File: config.mk
export PLATFORM = asap7
export DESIGN_NAME = fetch_unit
export DESIGN_NICKNAME = d
export VERILOG_FILES = /design/src/rtl/fetch_unit.sv
export SDC_FILE = /design/constraint.sdc
export NUM_CORES = 1
export LEC_CHECK = 0
export ABC_CLOCK_PERIOD_IN_PS = 765
export BUFFER_PORTS_ARGS = -buffer_cell BUFx2_ASAP7_75t_R
export CAP_MARGIN = 20
export CORE_MARGIN = 2
export CORE_UTILIZATION = 60
export CORNER = BC
export DETAILED_ROUTE_END_ITERATION = 7
export GPL_TIMING_DRIVEN = 0
export PLACE_DENSITY = 0.9
export SLEW_MARGIN = 30
export SYNTH_ARGS = -nofsm -noshare
export SYNTH_HDL_FRONTEND = slang
export SYNTH_SLANG_ARGS = --single-unit
File: constraint.sdc
# times in ps, capacitances in fF
create_clock -name clk -period 765 [get_ports clk]
set_input_delay 38.25 -clock clk [delete_from_list [all_inputs] [get_ports clk]]
set_output_delay 38.25 -clock clk [all_outputs]
set_load 1 [all_outputs]
File: src/rtl/fetch_unit.sv
// Instruction-fetch stage: owns the PC, issues single-outstanding imem reads and buffers
// returned words, presenting head instruction/op/PC to decode; redirects flush stale work.
module fetch_unit #(
    parameter int             n        = 32,
    parameter logic [n-1:0]   RESET_PC = {n{1'b0}},
    parameter int             DEPTH    = 2
) (
    input  logic         clk,
    input  logic         reset,
    output logic         imem_req,
    output logic [n-1:0] imem_addr,
    input  logic         imem_ready,
    input  logic         imem_valid,
    input  logic [n-1:0] imem_rdata,
    input  logic         redirect,
    input  logic [n-1:0] redirect_pc,
    output logic         instr_valid,
    input  logic         instr_ready,
    output logic [n-1:0] instr,
    output logic [4:0]   op,
    output logic [n-1:0] instr_pc,
    output logic [n-1:0] pcplus4
);
    localparam int            CW      = $clog2(DEPTH + 1);
    localparam logic [CW-1:0] DEPTH_C = CW'(DEPTH);
    localparam logic [CW-1:0] ONE_C   = {{(CW-1){1'b0}}, 1'b1};
    localparam logic [CW-1:0] ZERO_C  = {CW{1'b0}};
    localparam logic [n-1:0]  ZERO_W  = {n{1'b0}};

    typedef enum logic [1:0] {
        ST_IDLE  = 2'd0,
        ST_REQ   = 2'd1,
        ST_WAIT  = 2'd2,
        ST_DRAIN = 2'd3
    } state_t;

    function automatic logic [n-1:0] pc_inc(input logic [n-1:0] pc);
        return pc + {{(n-3){1'b0}}, 3'b100};
    endfunction

    state_t        state_r, state_next_s;
    logic [n-1:0]  pc_r, pc_next_s;
    logic [n-1:0]  req_pc_r, req_pc_next_s;
    logic [CW-1:0] count_r, count_next_s, wr_idx_s;
    logic          push_s, pop_s, flush_s;
    logic          imem_req_r, instr_valid_r;

    // Shift-register buffer: entry 0 is always the head, vacant entries hold zero
    logic [n-1:0]  data_q_r [DEPTH];
    logic [n-1:0]  pc_q_r   [DEPTH];
    logic [n-1:0]  pcp4_q_r [DEPTH];
    logic [n-1:0]  data_shift_s [DEPTH];
    logic [n-1:0]  pc_shift_s   [DEPTH];
    logic [n-1:0]  pcp4_shift_s [DEPTH];
    logic [n-1:0]  data_next_s  [DEPTH];
    logic [n-1:0]  pc_next_q_s  [DEPTH];
    logic [n-1:0]  pcp4_next_s  [DEPTH];

    // Buffer occupancy bookkeeping
    always_comb begin
        flush_s  = redirect;
        pop_s    = instr_ready && (count_r != ZERO_C);
        push_s   = (state_r == ST_WAIT) && imem_valid && !redirect;
        wr_idx_s = pop_s ? (count_r - ONE_C) : count_r;
        if (flush_s) begin
            count_next_s = ZERO_C;
        end else if (push_s && !pop_s) begin
            count_next_s = count_r + ONE_C;
        end else if (pop_s && !push_s) begin
            count_next_s = count_r - ONE_C;
        end else begin
            count_next_s = count_r;
        end
    end

    // Buffer contents: flush, then push into the slot left after any pop, then shift
    always_comb begin
        for (int i = 0; i < DEPTH - 1; i++) begin
            data_shift_s[i] = data_q_r[i+1];
            pc_shift_s[i]   = pc_q_r[i+1];
            pcp4_shift_s[i] = pcp4_q_r[i+1];
        end
        data_shift_s[DEPTH-1] = ZERO_W;
        pc_shift_s[DEPTH-1]   = ZERO_W;
        pcp4_shift_s[DEPTH-1] = ZERO_W;
        for (int i = 0; i < DEPTH; i++) begin
            if (flush_s) begin
                data_next_s[i] = ZERO_W;
                pc_next_q_s[i] = ZERO_W;
                pcp4_next_s[i] = ZERO_W;
            end else if (push_s && (CW'(i) == wr_idx_s)) begin
                data_next_s[i] = imem_rdata;
                pc_next_q_s[i] = req_pc_r;
                pcp4_next_s[i] = pc_inc(req_pc_r);
            end else if (pop_s) begin
                data_next_s[i] = data_shift_s[i];
                pc_next_q_s[i] = pc_shift_s[i];
                pcp4_next_s[i] = pcp4_shift_s[i];
            end else begin
                data_next_s[i] = data_q_r[i];
                pc_next_q_s[i] = pc_q_r[i];
                pcp4_next_s[i] = pcp4_q_r[i];
            end
        end
    end

    // Fetch FSM next-state and PC update; redirect outranks everything
    always_comb begin
        state_next_s  = state_r;
        pc_next_s     = pc_r;
        req_pc_next_s = req_pc_r;
        if (redirect) begin
            pc_next_s = redirect_pc;
            case (state_r)
                ST_IDLE:  state_next_s = ST_REQ;
                // an accepted old-path request still returns data that must be drained
                ST_REQ:   state_next_s = imem_ready ? ST_DRAIN : ST_REQ;
                ST_WAIT:  state_next_s = imem_valid ? ST_REQ : ST_DRAIN;
                ST_DRAIN: state_next_s = imem_valid ? ST_REQ : ST_DRAIN;
                default:  state_next_s = ST_IDLE;
            endcase
        end else begin
            case (state_r)
                ST_IDLE: begin
                    state_next_s = (count_next_s < DEPTH_C) ? ST_REQ : ST_IDLE;
                end
                ST_REQ: begin
                    if (imem_ready) begin
                        state_next_s  = ST_WAIT;
                        pc_next_s     = pc_inc(pc_r);
                        req_pc_next_s = pc_r;
                    end else begin
                        state_next_s  = ST_REQ;
                    end
                end
                ST_WAIT: begin
                    if (imem_valid) begin
                        state_next_s = (count_next_s < DEPTH_C) ? ST_REQ : ST_IDLE;
                    end else begin
                        state_next_s = ST_WAIT;
                    end
                end
                ST_DRAIN: state_next_s = imem_valid ? ST_REQ : ST_DRAIN;
                default:  state_next_s = ST_IDLE;
            endcase
        end
    end

    // State, PC and buffer registers
    always_ff @(posedge clk or posedge reset) begin
        if (reset) begin
            state_r       <= ST_IDLE;
            pc_r          <= RESET_PC;
            req_pc_r      <= ZERO_W;
            count_r       <= ZERO_C;
            imem_req_r    <= 1'b0;
            instr_valid_r <= 1'b0;
            for (int i = 0; i < DEPTH; i++) begin
                data_q_r[i] <= ZERO_W;
                pc_q_r[i]   <= ZERO_W;
                pcp4_q_r[i] <= ZERO_W;
            end
        end else begin
            state_r       <= state_next_s;
            pc_r          <= pc_next_s;
            req_pc_r      <= req_pc_next_s;
            count_r       <= count_next_s;
            imem_req_r    <= (state_next_s == ST_REQ);
            instr_valid_r <= (count_next_s != ZERO_C);
            for (int i = 0; i < DEPTH; i++) begin
                data_q_r[i] <= data_next_s[i];
                pc_q_r[i]   <= pc_next_q_s[i];
                pcp4_q_r[i] <= pcp4_next_s[i];
            end
        end
    end

    assign imem_req    = imem_req_r;
    assign imem_addr   = pc_r;
    assign instr_valid = instr_valid_r;
    assign instr       = data_q_r[0];
    assign op          = data_q_r[0][n-1 -: 5];
    assign instr_pc    = pc_q_r[0];
    assign pcplus4     = pcp4_q_r[0];

endmodule

# [Word level (Yosys, flattened, before mapping)]
# Cells that the tools add are included.
[classes] add_sub_neg=4 n_lt_le_gt_ge=1 n_eq_ne=5 n_mux=31 n_bitwise=1 reduce_logical=21
[ops] cell="2-to-1 mux 32 bit" n=19
[ops] cell="adder 32 x 3 -> 32 bit, second input constant" n=2
[ops] cell="2-to-1 mux 2 bit" n=9
[ops] cell="one-hot mux 2 bit (4 select lines)" n=1
[ops] cell="nonzero test 2 bit" n=4
[ops] cell="logical AND 1 bit" n=7
[ops] cell="one-hot mux 2 bit (3 select lines)" n=1
[ops] cell="nonzero test 3 bit" n=2
[ops] cell="equality test 2 x 1 -> 1 bit, second input constant" n=2
[ops] cell="equality test 2 bit, second input constant" n=2
[ops] cell="logical NOT 2 bit" n=2
[ops] cell="logical NOT 1 bit" n=3
[ops] cell="AND reduction 3 bit" n=1
[ops] cell="adder 2 x 1 -> 2 bit, second input constant" n=1
[ops] cell="equality test 1 x 2 -> 1 bit, first input constant" n=1
[ops] cell="less-than comparator 2 bit, second input constant" n=1
[ops] cell="AND reduction 2 bit" n=1
[ops] cell="OR reduction 2 bit" n=1
[ops] cell="subtractor 2 x 1 -> 2 bit, second input constant" n=1
[ops] cell="2-to-1 mux 1 bit" n=1
[ops] cell="NOT 1 bit" n=1
[totals] register_bits=262 input_bits=70 out_inout_bits=135 wordCells=75

# [Depth between registers and ports, before layout]
# Gate-level depths: netlist of run 1.
[depth] ltp_word=14 ltp_mapped=8

# [Worst setup path after synthesis of run 1]
# OpenSTA, ideal clock, no wires.
[synth_timing] kind="register -> register" startpoint="register req_pc_r[6]" endpoint="register pcp4_q_r (netlist bit pcplus4[31])" setup_time_ps=14.8 arrival_time_ps=227.1 path_slack_ps=523.1 path_stages_with_launch=7 path_buffers=1 cell_sequence="DFFASRHQNx1 -> OR5x1 -> OR4x1 -> BUFx6f -> OR4x1 -> XOR2x2 -> AO222x2"
[synth_via] elab_chain_cells=3
[synth_lines] element="from (decl)" line_no="43" text="logic [n-1:0] req_pc_r, req_pc_next_s;"
[synth_lines] element="from (signal assigned)" line_no="166" text="req_pc_r <= req_pc_next_s;"
[synth_lines] element="adder 32 x 3 -> 32 bit" line_no="38" text="return pc + {{(n-3){1'b0}}, 3'b100};"
[synth_lines] element="2-to-1 mux 32 bit" line_no="91" text="end else if (push_s && (CW'(i) == wr_idx_s)) begin"
[synth_lines] element="2-to-1 mux 32 bit" line_no="87" text="if (flush_s) begin"
[synth_lines] element="to (signal, indexed assignment)" line_no="173" text="pcp4_q_r[i] <= pcp4_next_s[i];"
[synth_lines] element="to (decl)" line_no="51" text="logic [n-1:0] pcp4_q_r [DEPTH];"
# Every way passes these cells.
# A chain may end at the register's enable or synchronous reset.

# [Worst setup path in the final report of run 1]
[layout_timing] startpoint="register req_pc_r[6]" endpoint="register pcp4_q_r (netlist bit pcplus4[28])"
# The elaborated chain is that of the path after synthesis.

==> summary.txt, run 1 <==
GLOBAL ROUTE
-----------------------------------------------------------------------------------------------------
Total grt overflow                                                                                  0
Combined global-route utilization of all metal layers                                           12.5%
Vias in the first global route                                                                 14,393
Largest net degree at the start of global routing                                                  44
First-pass GRT wire length                                                                    7910 um

PLACEMENT
-----------------------------------------------------------------------------------------------------
Half-perimeter wire length after detailed placement                                           3730 um
Port Buf Inserts                                                                                  204
Cell area after placement                                                                    228 um^2
Dpl cells                                                                                       1,954
Last weighted congestion value of the routability-driven placer                                 0.595

CLOCK TREE
-----------------------------------------------------------------------------------------------------
Worst-Skew Late Latency                                                                         76 ps
# resized after CTS                                                                                 0
Max clock buf depth                                                                                 3
Total clock buffers created by CTS                                                                 29
Clock root buffer                                                                        BUFx4_ASAP7_75t_R
Clock-pin slew reported for the worst setup and hold paths after clock tree synthesis           12 ps
Clock tree from TritonCTS                                                                        done
Number of clock sinks seen by CTS                                                                 258
Htree depth                                                                                         1

DRT
-----------------------------------------------------------------------------------------------------
Routed length per placed instance                                                             2.40 um
Iteration count of the initial detailed-routing pass                                                5
M3 wire length                                                                                2760 um
M2 Routed Length                                                                              1450 um
Count of antenna-violating nets left after detailed routing                                         0
Total DRC errors in the routed layout                                                               0
Number of design-rule violations left by the first detailed-router iteration                      475
Drt total wl                                                                                  5190 um
M4 Wirelength                                                                                  849 um
Total number of vias                                                                           15,781
Detail-routed via count per cell                                                                 7.29

TIMING
-----------------------------------------------------------------------------------------------------
Total count of max-transition violations in the final report                                        0
Setup clock skew after layout                                                                 5.40 ps
Slew at the pin closest to its max-slew limit                                                 85.5 ps
Total Negative Setup Slacks                                                                      0 ps
Slew HR                                                                                         73.3%
Total count of hold-check failures in the final report                                              0
Post-route fraction of the period consumed by the critical path                                 34.8%
Final setup violation count                                                                         0
Maximum operating frequency                                                                  3.76 GHz
Crit path time final                                                                           266 ps
Setup repair after global routing missed its margin                                                no

CRITICAL PATH
-----------------------------------------------------------------------------------------------------
Category of the worst setup path launch point                                                    flop
Data required time at the worst endpoint                                                       824 ps
Worst setup EP type                                                                              flop
Arrival time of the worst setup path                                                           325 ps
Cell family contributing the most delay on the critical path                             simple AND/OR/NAND/NOR gates
Path length in cells of the critical path                                                           6
Worst Path Buf+Inv                                                                                  1
Delay contributed by the slowest stage of the critical path                                     59 ps
Chain of cells forming the critical path                                                 OR5x1, OR4x1, BUFx6f, OR4x1, XOR2x2, AO222x2
Worst R2R Start                                                                          req_pc_r[6]$_DFFE_PP0P_
Class of the most critical setup path                                                    flop to flop
Max stage delay cell, worst path                                                         DFFASRHQNx1_ASAP7_75t_R
Number of cell instances on the worst register-to-register path                                     6
Capture point of the worst reg-to-reg path                                               pcplus4[28]$_DFFE_PP0P_
CP startpoint                                                                            req_pc_r[6]$_DFFE_PP0P_
CP dominant cell by count                                                                OR4x1_ASAP7_75t_R
Internal reg-to-reg setup slack                                                                499 ps
Critical Path Sink                                                                       pcplus4[28]$_DFFE_PP0P_
Crit-path max FO                                                                                   10

FINAL LAYOUT
-----------------------------------------------------------------------------------------------------
Most frequent cells in the layout                                                        BUFx2_ASAP7_75t_R (579), DFFASRHQNx1_ASAP7_75t_R (258), TIEHIx1_ASAP7_75t_R (258), INVx1_ASAP7_75t_R (188), NAND2x1_ASAP7_75t_R (148)
Share of post-route cells with drive strength above 1                                           40.5%
Diodes inserted                                                                                     0
Post-route design area                                                                       247 um^2
Cell Count, Final, Fillers Out                                                                  2,164
Synth-to-Final Area Change                                                                      26.1%
Final Net Count                                                                                 2,082
Most common cell after layout, fill and taps aside                                       BUFx2_ASAP7_75t_R
Count of fill cells added during filler insertion                                               1,364

POWER
-----------------------------------------------------------------------------------------------------
Switching pwr                                                                                  378 uW
Comb pwr share                                                                                  27.3%
Switching power share of the total                                                              33.4%
Sequential fraction of design power                                                             34.9%
Design internal power                                                                          752 uW
P_leak                                                                                       0.125 uW
Post-route total power                                                                        1130 uW
Largest vdd supply drop                                                                       1.58 mV
Power per unit of standard cell area                                                     4560 nW/um^2
Share of power burned in the clock network                                                      37.8%

FLOORPLAN
-----------------------------------------------------------------------------------------------------
Height of the chip                                                                            22.1 um
Die Wd                                                                                        22.1 um
Num ports                                                                                         205
Count of standard-cell rows                                                                        66
Core area                                                                                    320 um^2
Initial cell density of the core                                                                61.3%
Full die area                                                                                488 um^2

SYNTHESIS
-----------------------------------------------------------------------------------------------------
Post-synthesis share of cell area spent on full adders, half adders and majority gates             0%
Simple-gate share of the synthesized area                                                       16.3%
Fraction of registers with async set or reset after synthesis                                    100%
Dominant combinational cell family by area after synthesis                               compound AO/OA/AOI/OAI gates
Count of mapped cells out of synthesis                                                          1,355
Seq/Total Area, Yosys                                                                           49.8%
Flop and latch count out of synthesis                                                             258
Synth unique cells                                                                                 33
Xor/xnor cell area share of the yosys netlist                                                   3.35%
Top FF cell, synth                                                                       DFFASRHQNx1_ASAP7_75t_R
Netlist area before placement                                                                196 um^2
Yosys warns                                                                                         1
Compound-cell area share of the yosys netlist                                                   18.3%
Avg Cell Area, Syn                                                                         0.145 um^2

RUN
-----------------------------------------------------------------------------------------------------
Max-cap viol count                                                                                  0

WORST HOLD PATH
-----------------------------------------------------------------------------------------------------
Launch point of the worst hold path                                                      imem_rdata[29]
Worst hold-check path type                                                               input pin to flop

STATUS
-----------------------------------------------------------------------------------------------------
Result of the run                                                                        finished clean

## power groups by stage
| stage | clock [uW] | sequential [uW] | combinational [uW] |
|---|---|---|---|
| after detailed placement | 0 | 400 | 287 |
| after CTS | 425 | 393 | 303 |
| after global placement | 0 | 404 | 278 |
| final | 427 | 394 | 309 |
| after floorplan | 0 | 399 | 233 |
| after global routing | 441 | 395 | 320 |
## final cells by class
class | instances | area, um^2 | area share, %
plain buffers | 210 | 15.6 | 6.30
clock buffers | 49 | 7.46 | 3.02
clock inverters | 2 | 0.175 | 0.0707
inverters | 189 | 8.30 | 3.35
multi-input cells | 697 | 74.6 | 30.1
flip-flops and latches | 258 | 97.8 | 39.5
well taps | 132 | 3.85 | 1.56
tie cells | 258 | 11.3 | 4.56
repair buffers | 369 | 28.4 | 11.5
## repair_timing
item                                    in CTS  in global routing
endpoints found under the setup margin       0                  0
hold buffers                               152                  7
setup buffers                                0                  0
endpoints found under the hold margin      134                  7
## registers in the layout, indices dropped and copies added (netlist names)
name and flops:
data_q_r 32, imem_addr 32, instr 32, instr_pc 32
pc_q_r 32, req_pc_r 32, pcp4_q_r 30, pcplus4 30
count_r 2, state_r 2, imem_req 1, instr_valid 1
## kinds of logic after synthesis
| logic type | Yosys count |
|---|---|
| buffers and inverters | 399 |
| DFF | 258 |
| and+or+nand+nor | 354 |
| AOI/OAI and AO/OA | 302 |
| xor gates and xnor gates | 41 |
| other | 1 |
## synthesized netlist by cell type, types with 14 or more instances
library cell,n,share of area (%)
OA21x2_ASAP7_75t_R,40,2.1
OR4x1_ASAP7_75t_R,34,1.8
OAI22x1_ASAP7_75t_R,45,3.3
OR2x2_ASAP7_75t_R,48,2.1
AO21x1_ASAP7_75t_R,39,1.7
BUFx2_ASAP7_75t_R,205,7.6
OR3x1_ASAP7_75t_R,35,1.6
AND2x2_ASAP7_75t_R,41,1.8
XNOR2x2_ASAP7_75t_R,27,2.2
INVx1_ASAP7_75t_R,189,4.2
NOR2x1_ASAP7_75t_R,16,0.71
DFFASRHQNx1_ASAP7_75t_R,258,50
NAND2x1_ASAP7_75t_R,148,6.6
XOR2x2_ASAP7_75t_R,14,1.1
OAI21x1_ASAP7_75t_R,25,1.5
AO32x1_ASAP7_75t_R,120,7.1
## worst min path at each step
stage,to,slack (ps),cells past startpoint
floorplan,pcp4_q_r[12]$_DFFE_PP0P_,37,1
global placement,pcp4_q_r[26]$_DFFE_PP0P_,38,1
detailed placement,pcp4_q_r[13]$_DFFE_PP0P_,38,1
CTS,data_q_r[21]$_DFFE_PP0P_,0.04,4
global route,data_q_r[13]$_DFFE_PP0P_,0.04,4
finish,data_q_r[29]$_DFFE_PP0P_,3,4
## per-layer routing
layer  up-vias  global-route usage (%)  share of wire [%]
M7           -                       0                  0
M6           0                       0                  0
M5           2                    1.70                2.5
M4         159                    3.84                 16
M3        1583                    28.5                 53
M2        8480                    26.3                 28
M1        5557                       -                  -
## per-stage QoR
| step | setup WS (ps) | utilization (%) | hold slack (ps) |
|---|---|---|---|
| after global routing | 495 | 77.2 | 0.0397 |
| after CTS | 501 | 77.1 | 0.0442 |
| final | 499 | 77.2 | 2.65 |
| after global placement | 104 | 70.6 | 37.9 |
| after detailed placement | 506 | 71.2 | 38.3 |
| after floorplan | 236 | - | 36.7 |
## worst reg2reg max path, stage delays in order (launching register included)
cell and delay [ps]:
DFFASRHQNx1_ASAP7_75t_R 59, OR5x1_ASAP7_75t_R 50, OR4x1_ASAP7_75t_R 42, BUFx6f_ASAP7_75t_R 23
OR4x1_ASAP7_75t_R 30, XOR2x2_ASAP7_75t_R 26, AO222x2_ASAP7_75t_R 19
No activity file was read; power rests on OpenSTA's default activity.
==> run 2: changes to the inputs <==
--- a/config.mk
+++ b/config.mk
@@ -5,15 +5,15 @@
 export SDC_FILE = /design/constraint.sdc
 export NUM_CORES = 1
 export LEC_CHECK = 0
-export ABC_CLOCK_PERIOD_IN_PS = 765
+export ABC_CLOCK_PERIOD_IN_PS = 220
 export BUFFER_PORTS_ARGS = -buffer_cell BUFx2_ASAP7_75t_R
 export CAP_MARGIN = 20
 export CORE_MARGIN = 2
-export CORE_UTILIZATION = 60
+export CORE_UTILIZATION = 53
 export CORNER = BC
 export DETAILED_ROUTE_END_ITERATION = 7
 export GPL_TIMING_DRIVEN = 0
-export PLACE_DENSITY = 0.9
+export PLACE_DENSITY = 0.85
 export SLEW_MARGIN = 30
 export SYNTH_ARGS = -nofsm -noshare
 export SYNTH_HDL_FRONTEND = slang
==> constraint.sdc (replaced) <==
# times in ps, capacitances in fF
create_clock -name clk -period 220 [get_ports clk]
set_input_delay 11 -clock clk [delete_from_list [all_inputs] [get_ports clk]]
set_output_delay 11 -clock clk [all_outputs]
set_load 1 [all_outputs]
==> run 2 against run 1 <==
  * The flow now finishes with violations (setup timing)
  * Worst setup slack got worse by 520 ps
  * First-iteration DRC count is 10% lower
  * Non-clock buffer count rose by 197
  * Die area rose by 11%
  * Sequential power grew to 3.5 times the previous value
  * Clock-buffer cell count down 1
  * Final cell count rose by 9.5%
  * Via count is 7.5% higher
  * Core utilization down 4.3 points
  * Critical endpoint is now pcp4_q_r[21]$_DFFE_PP0P_
==> summary.txt, run 2 (synthesized netlist as in run 1, its figures left out) <==
STATUS
----------------------------------------------------------------------------------------------------
Result of the run                                                                       complete, but fails checks   was finished clean
Failing checks                                                                          setup timing

TIMING
----------------------------------------------------------------------------------------------------
Maximum operating frequency                                                                 4.09 GHz   was 3.76 GHz
Total count of max-transition violations in the final report                                       0   unchanged
Setup repair after global routing missed its margin                                              yes   was no
Final setup violation count                                                                       45   was 0
WHS                                                                                          3.49 ps   was 2.65 ps
Post-route fraction of the period consumed by the critical path                                 111%   was 34.8%
Least setup slack across all paths after layout                                             -24.2 ps   was 499 ps
Total count of hold-check failures in the final report                                             0   unchanged
Slew HR                                                                                        24.8%   was 73.3%
Setup clock skew after layout                                                                6.08 ps   was 5.40 ps
Crit path time final                                                                          244 ps   was 266 ps
Total Negative Setup Slacks                                                                  -700 ps   was 0 ps
Slew at the pin closest to its max-slew limit                                                 240 ps   was 85.5 ps

FINAL LAYOUT
----------------------------------------------------------------------------------------------------
Share of post-route cells with drive strength above 1                                          46.3%   was 40.5%
Most common cell after layout, fill and taps aside                                      BUFx2_ASAP7_75t_R   unchanged
Utilization after layout                                                                       72.9%   was 77.2%
Diodes inserted                                                                                    0   unchanged
Most frequent cells in the layout                                                       BUFx2_ASAP7_75t_R (693), DFFASRHQNx1_ASAP7_75t_R (258), TIEHIx1_ASAP7_75t_R (258), INVx1_ASAP7_75t_R (188), NAND2x1_ASAP7_75t_R (146)   was BUFx2_ASAP7_75t_R (579), DFFASRHQNx1_ASAP7_75t_R (258), TIEHIx1_ASAP7_75t_R (258), INVx1_ASAP7_75t_R (188), NAND2x1_ASAP7_75t_R (148)
Synth-to-Final Area Change                                                                     34.6%   was 26.1%
Final Net Count                                                                                2,279   was 2,082
Post-route design area                                                                      264 um^2   was 247 um^2

GLOBAL ROUTE
----------------------------------------------------------------------------------------------------
Combined global-route utilization of all metal layers                                          12.2%   was 12.5%
GRT Max-Usage Layer                                                                               M3   unchanged
M3 Use GR                                                                                      27.8%   was 28.5%
Largest net degree at the start of global routing                                                 99   was 44
Vias in the first global route                                                                15,547   was 14,393
First-pass GRT wire length                                                                   8500 um   was 7910 um
GR Layer Usage M4                                                                              3.90%   was 3.84%
Total grt overflow                                                                                 0   unchanged
Routing usage on M2                                                                            25.1%   was 26.3%

PLACEMENT
----------------------------------------------------------------------------------------------------
Port Buf Inserts                                                                                 204   unchanged
Cell area after placement                                                                   227 um^2   was 228 um^2
Last weighted congestion value of the routability-driven placer                                0.588   was 0.595
Half-perimeter wire length after detailed placement                                          3640 um   was 3730 um
Post-Place Setup Slack                                                                      -37.1 ps   was 506 ps

CLOCK TREE
----------------------------------------------------------------------------------------------------
Max clock buf depth                                                                                3   unchanged
Clock-pin slew reported for the worst setup and hold paths after clock tree synthesis          14 ps   was 12 ps
Clock root buffer                                                                       BUFx4_ASAP7_75t_R   unchanged
Number of clock sinks seen by CTS                                                                258   unchanged
Worst-Skew Late Latency                                                                        76 ps   about the same
Total clock buffers created by CTS                                                                29   unchanged
Clock tree from TritonCTS                                                                       done   unchanged
Htree depth                                                                                        1   unchanged

CRITICAL PATH
----------------------------------------------------------------------------------------------------
Delay contributed by the slowest stage of the critical path                                    42 ps   was 59 ps
Worst setup EP type                                                                             flop   unchanged
Data required time at the worst endpoint                                                      278 ps   was 824 ps
Class of the most critical setup path                                                   flop to flop   unchanged
Category of the worst setup path launch point                                                   flop   unchanged
Crit-path max FO                                                                                   7   was 10
Max stage delay cell, worst path                                                        DFFASRHQNx1_ASAP7_75t_R   unchanged
Chain of cells forming the critical path                                                BUFx6f, OR5x1, OR4x1, BUFx6f, OR4x1, XOR2x2, AO32x1   was OR5x1, OR4x1, BUFx6f, OR4x1, XOR2x2, AO222x2
Arrival time of the worst setup path                                                          302 ps   was 325 ps

DRT
----------------------------------------------------------------------------------------------------
Iteration count of the initial detailed-routing pass                                               4   was 5
Routed length per placed instance                                                            2.40 um   about the same
M2 Routed Length                                                                             1570 um   was 1450 um
Total DRC errors in the routed layout                                                              0   unchanged
Detail-routed via count per cell                                                                7.16   was 7.29
M4 Wirelength                                                                                 923 um   was 849 um
Total number of vias                                                                          16,968   was 15,781
Count of antenna-violating nets left after detailed routing                                        0   unchanged
Number of design-rule violations left by the first detailed-router iteration                     426   was 475
M3 wire length                                                                               3030 um   was 2760 um
Drt total wl                                                                                 5690 um   was 5190 um

FLOORPLAN
----------------------------------------------------------------------------------------------------
Full die area                                                                               540 um^2   was 488 um^2
Height of the chip                                                                           23.2 um   was 22.1 um
Core area                                                                                   362 um^2   was 320 um^2
Count of standard-cell rows                                                                       70   was 66
Num ports                                                                                        205   unchanged
Initial cell density of the core                                                               54.2%   was 61.3%
Die Wd                                                                                       23.2 um   was 22.1 um

RUN
----------------------------------------------------------------------------------------------------
Max-cap viol count                                                                                 0   unchanged

POWER
----------------------------------------------------------------------------------------------------
Switching power share of the total                                                             33.5%   was 33.4%
Largest vdd supply drop                                                                      5.80 mV   was 1.58 mV
Sequential fraction of design power                                                            33.4%   was 34.9%
Power per unit of standard cell area                                                    15,400 nW/um^2   was 4560 nW/um^2
Design internal power                                                                        2710 uW   was 752 uW
Switching pwr                                                                                1360 uW   was 378 uW
Comb pwr share                                                                                 30.9%   was 27.3%
Share of power burned in the clock network                                                     35.8%   was 37.8%
P_leak                                                                                      0.139 uW   was 0.125 uW

WORST HOLD PATH
----------------------------------------------------------------------------------------------------
Worst hold-check path type                                                              input pin to flop   unchanged

run 2: timing repair:
item / CTS / global route
gates resized for setup: 47 / 35
setup buffers: 32 / 17
hold endpoints to repair: 205 / 2
pin swaps: 36 / 21
cloned: 1 / 1
hold buffers: 312 / 1
endpoints found under the setup margin: 201 / 190
run 2: final timing paths:
kind	start	to	slack (ps)	cells after the start
worst min register to register	pcp4_q_r[26]$_DFFE_PP0P_	pcp4_q_r[26]$_DFFE_PP0P_	39	1
min in group asynchronous	reset	instr[16]$_DFFE_PP0P_	4	7
worst max-delay path	req_pc_r[2]$_DFFE_PP0P_	pcp4_q_r[21]$_DFFE_PP0P_	-24	7
worst min-delay path	redirect_pc[29]	imem_addr[29]$_DFFE_PP0P_	3	7
max in group asynchronous	reset	pc_q_r[29]$_DFFE_PP0P_	126	8
worst max register to register	req_pc_r[2]$_DFFE_PP0P_	pcp4_q_r[21]$_DFFE_PP0P_	-24	7
run 2: per-stage QoR:
step           cells  total power (uW)
2_1_floorplan   1612              2200
3_3_place_gp    1956              2370
3_5_place_dp    1958              2380
4_1_cts         2354              4010
5_1_grt         2369              4180
6_report        2369              4070
run 2: per-layer routing:
metal | vias to the layer above | share of wire, %
M7 | - | 0
M6 | 0 | 0.018
M5 | 4 | 3.0
M4 | 203 | 16
M3 | 1813 | 53
M2 | 8997 | 28
M1 | 5951 | -
run 2: final cells by class:
class / instances / area, um^2
clock inverters: 3 / 0.248
tie cells: 258 / 11.3
inverters: 189 / 8.37
repair buffers: 570 / 43.4
plain buffers: 206 / 16.6
well taps: 140 / 4.08
multi-input cells: 697 / 75.2
flip-flops and latches: 258 / 97.8
clock buffers: 48 / 7.22
fillers: 1473 / 98.1
run 2: power by group through the flow:
stage | Clock, uW | Combinational (uW) | Sequential, uW
final | 1460 | 1260 | 1360
after CTS | 1450 | 1210 | 1350
after global placement | 0 | 976 | 1390
after global routing | 1510 | 1300 | 1360
after detailed placement | 0 | 993 | 1390
after floorplan | 0 | 816 | 1380
run 2: worst max-delay path: cells and delay by family (launching register included):
family | cells | cell delay, ps
AND/OR/NAND/NOR | 3 | 99
XOR/XNOR | 1 | 27
AO/OA/AOI/OAI | 1 | 18
buffers and inverters | 2 | 36
flip-flops | 1 | 42
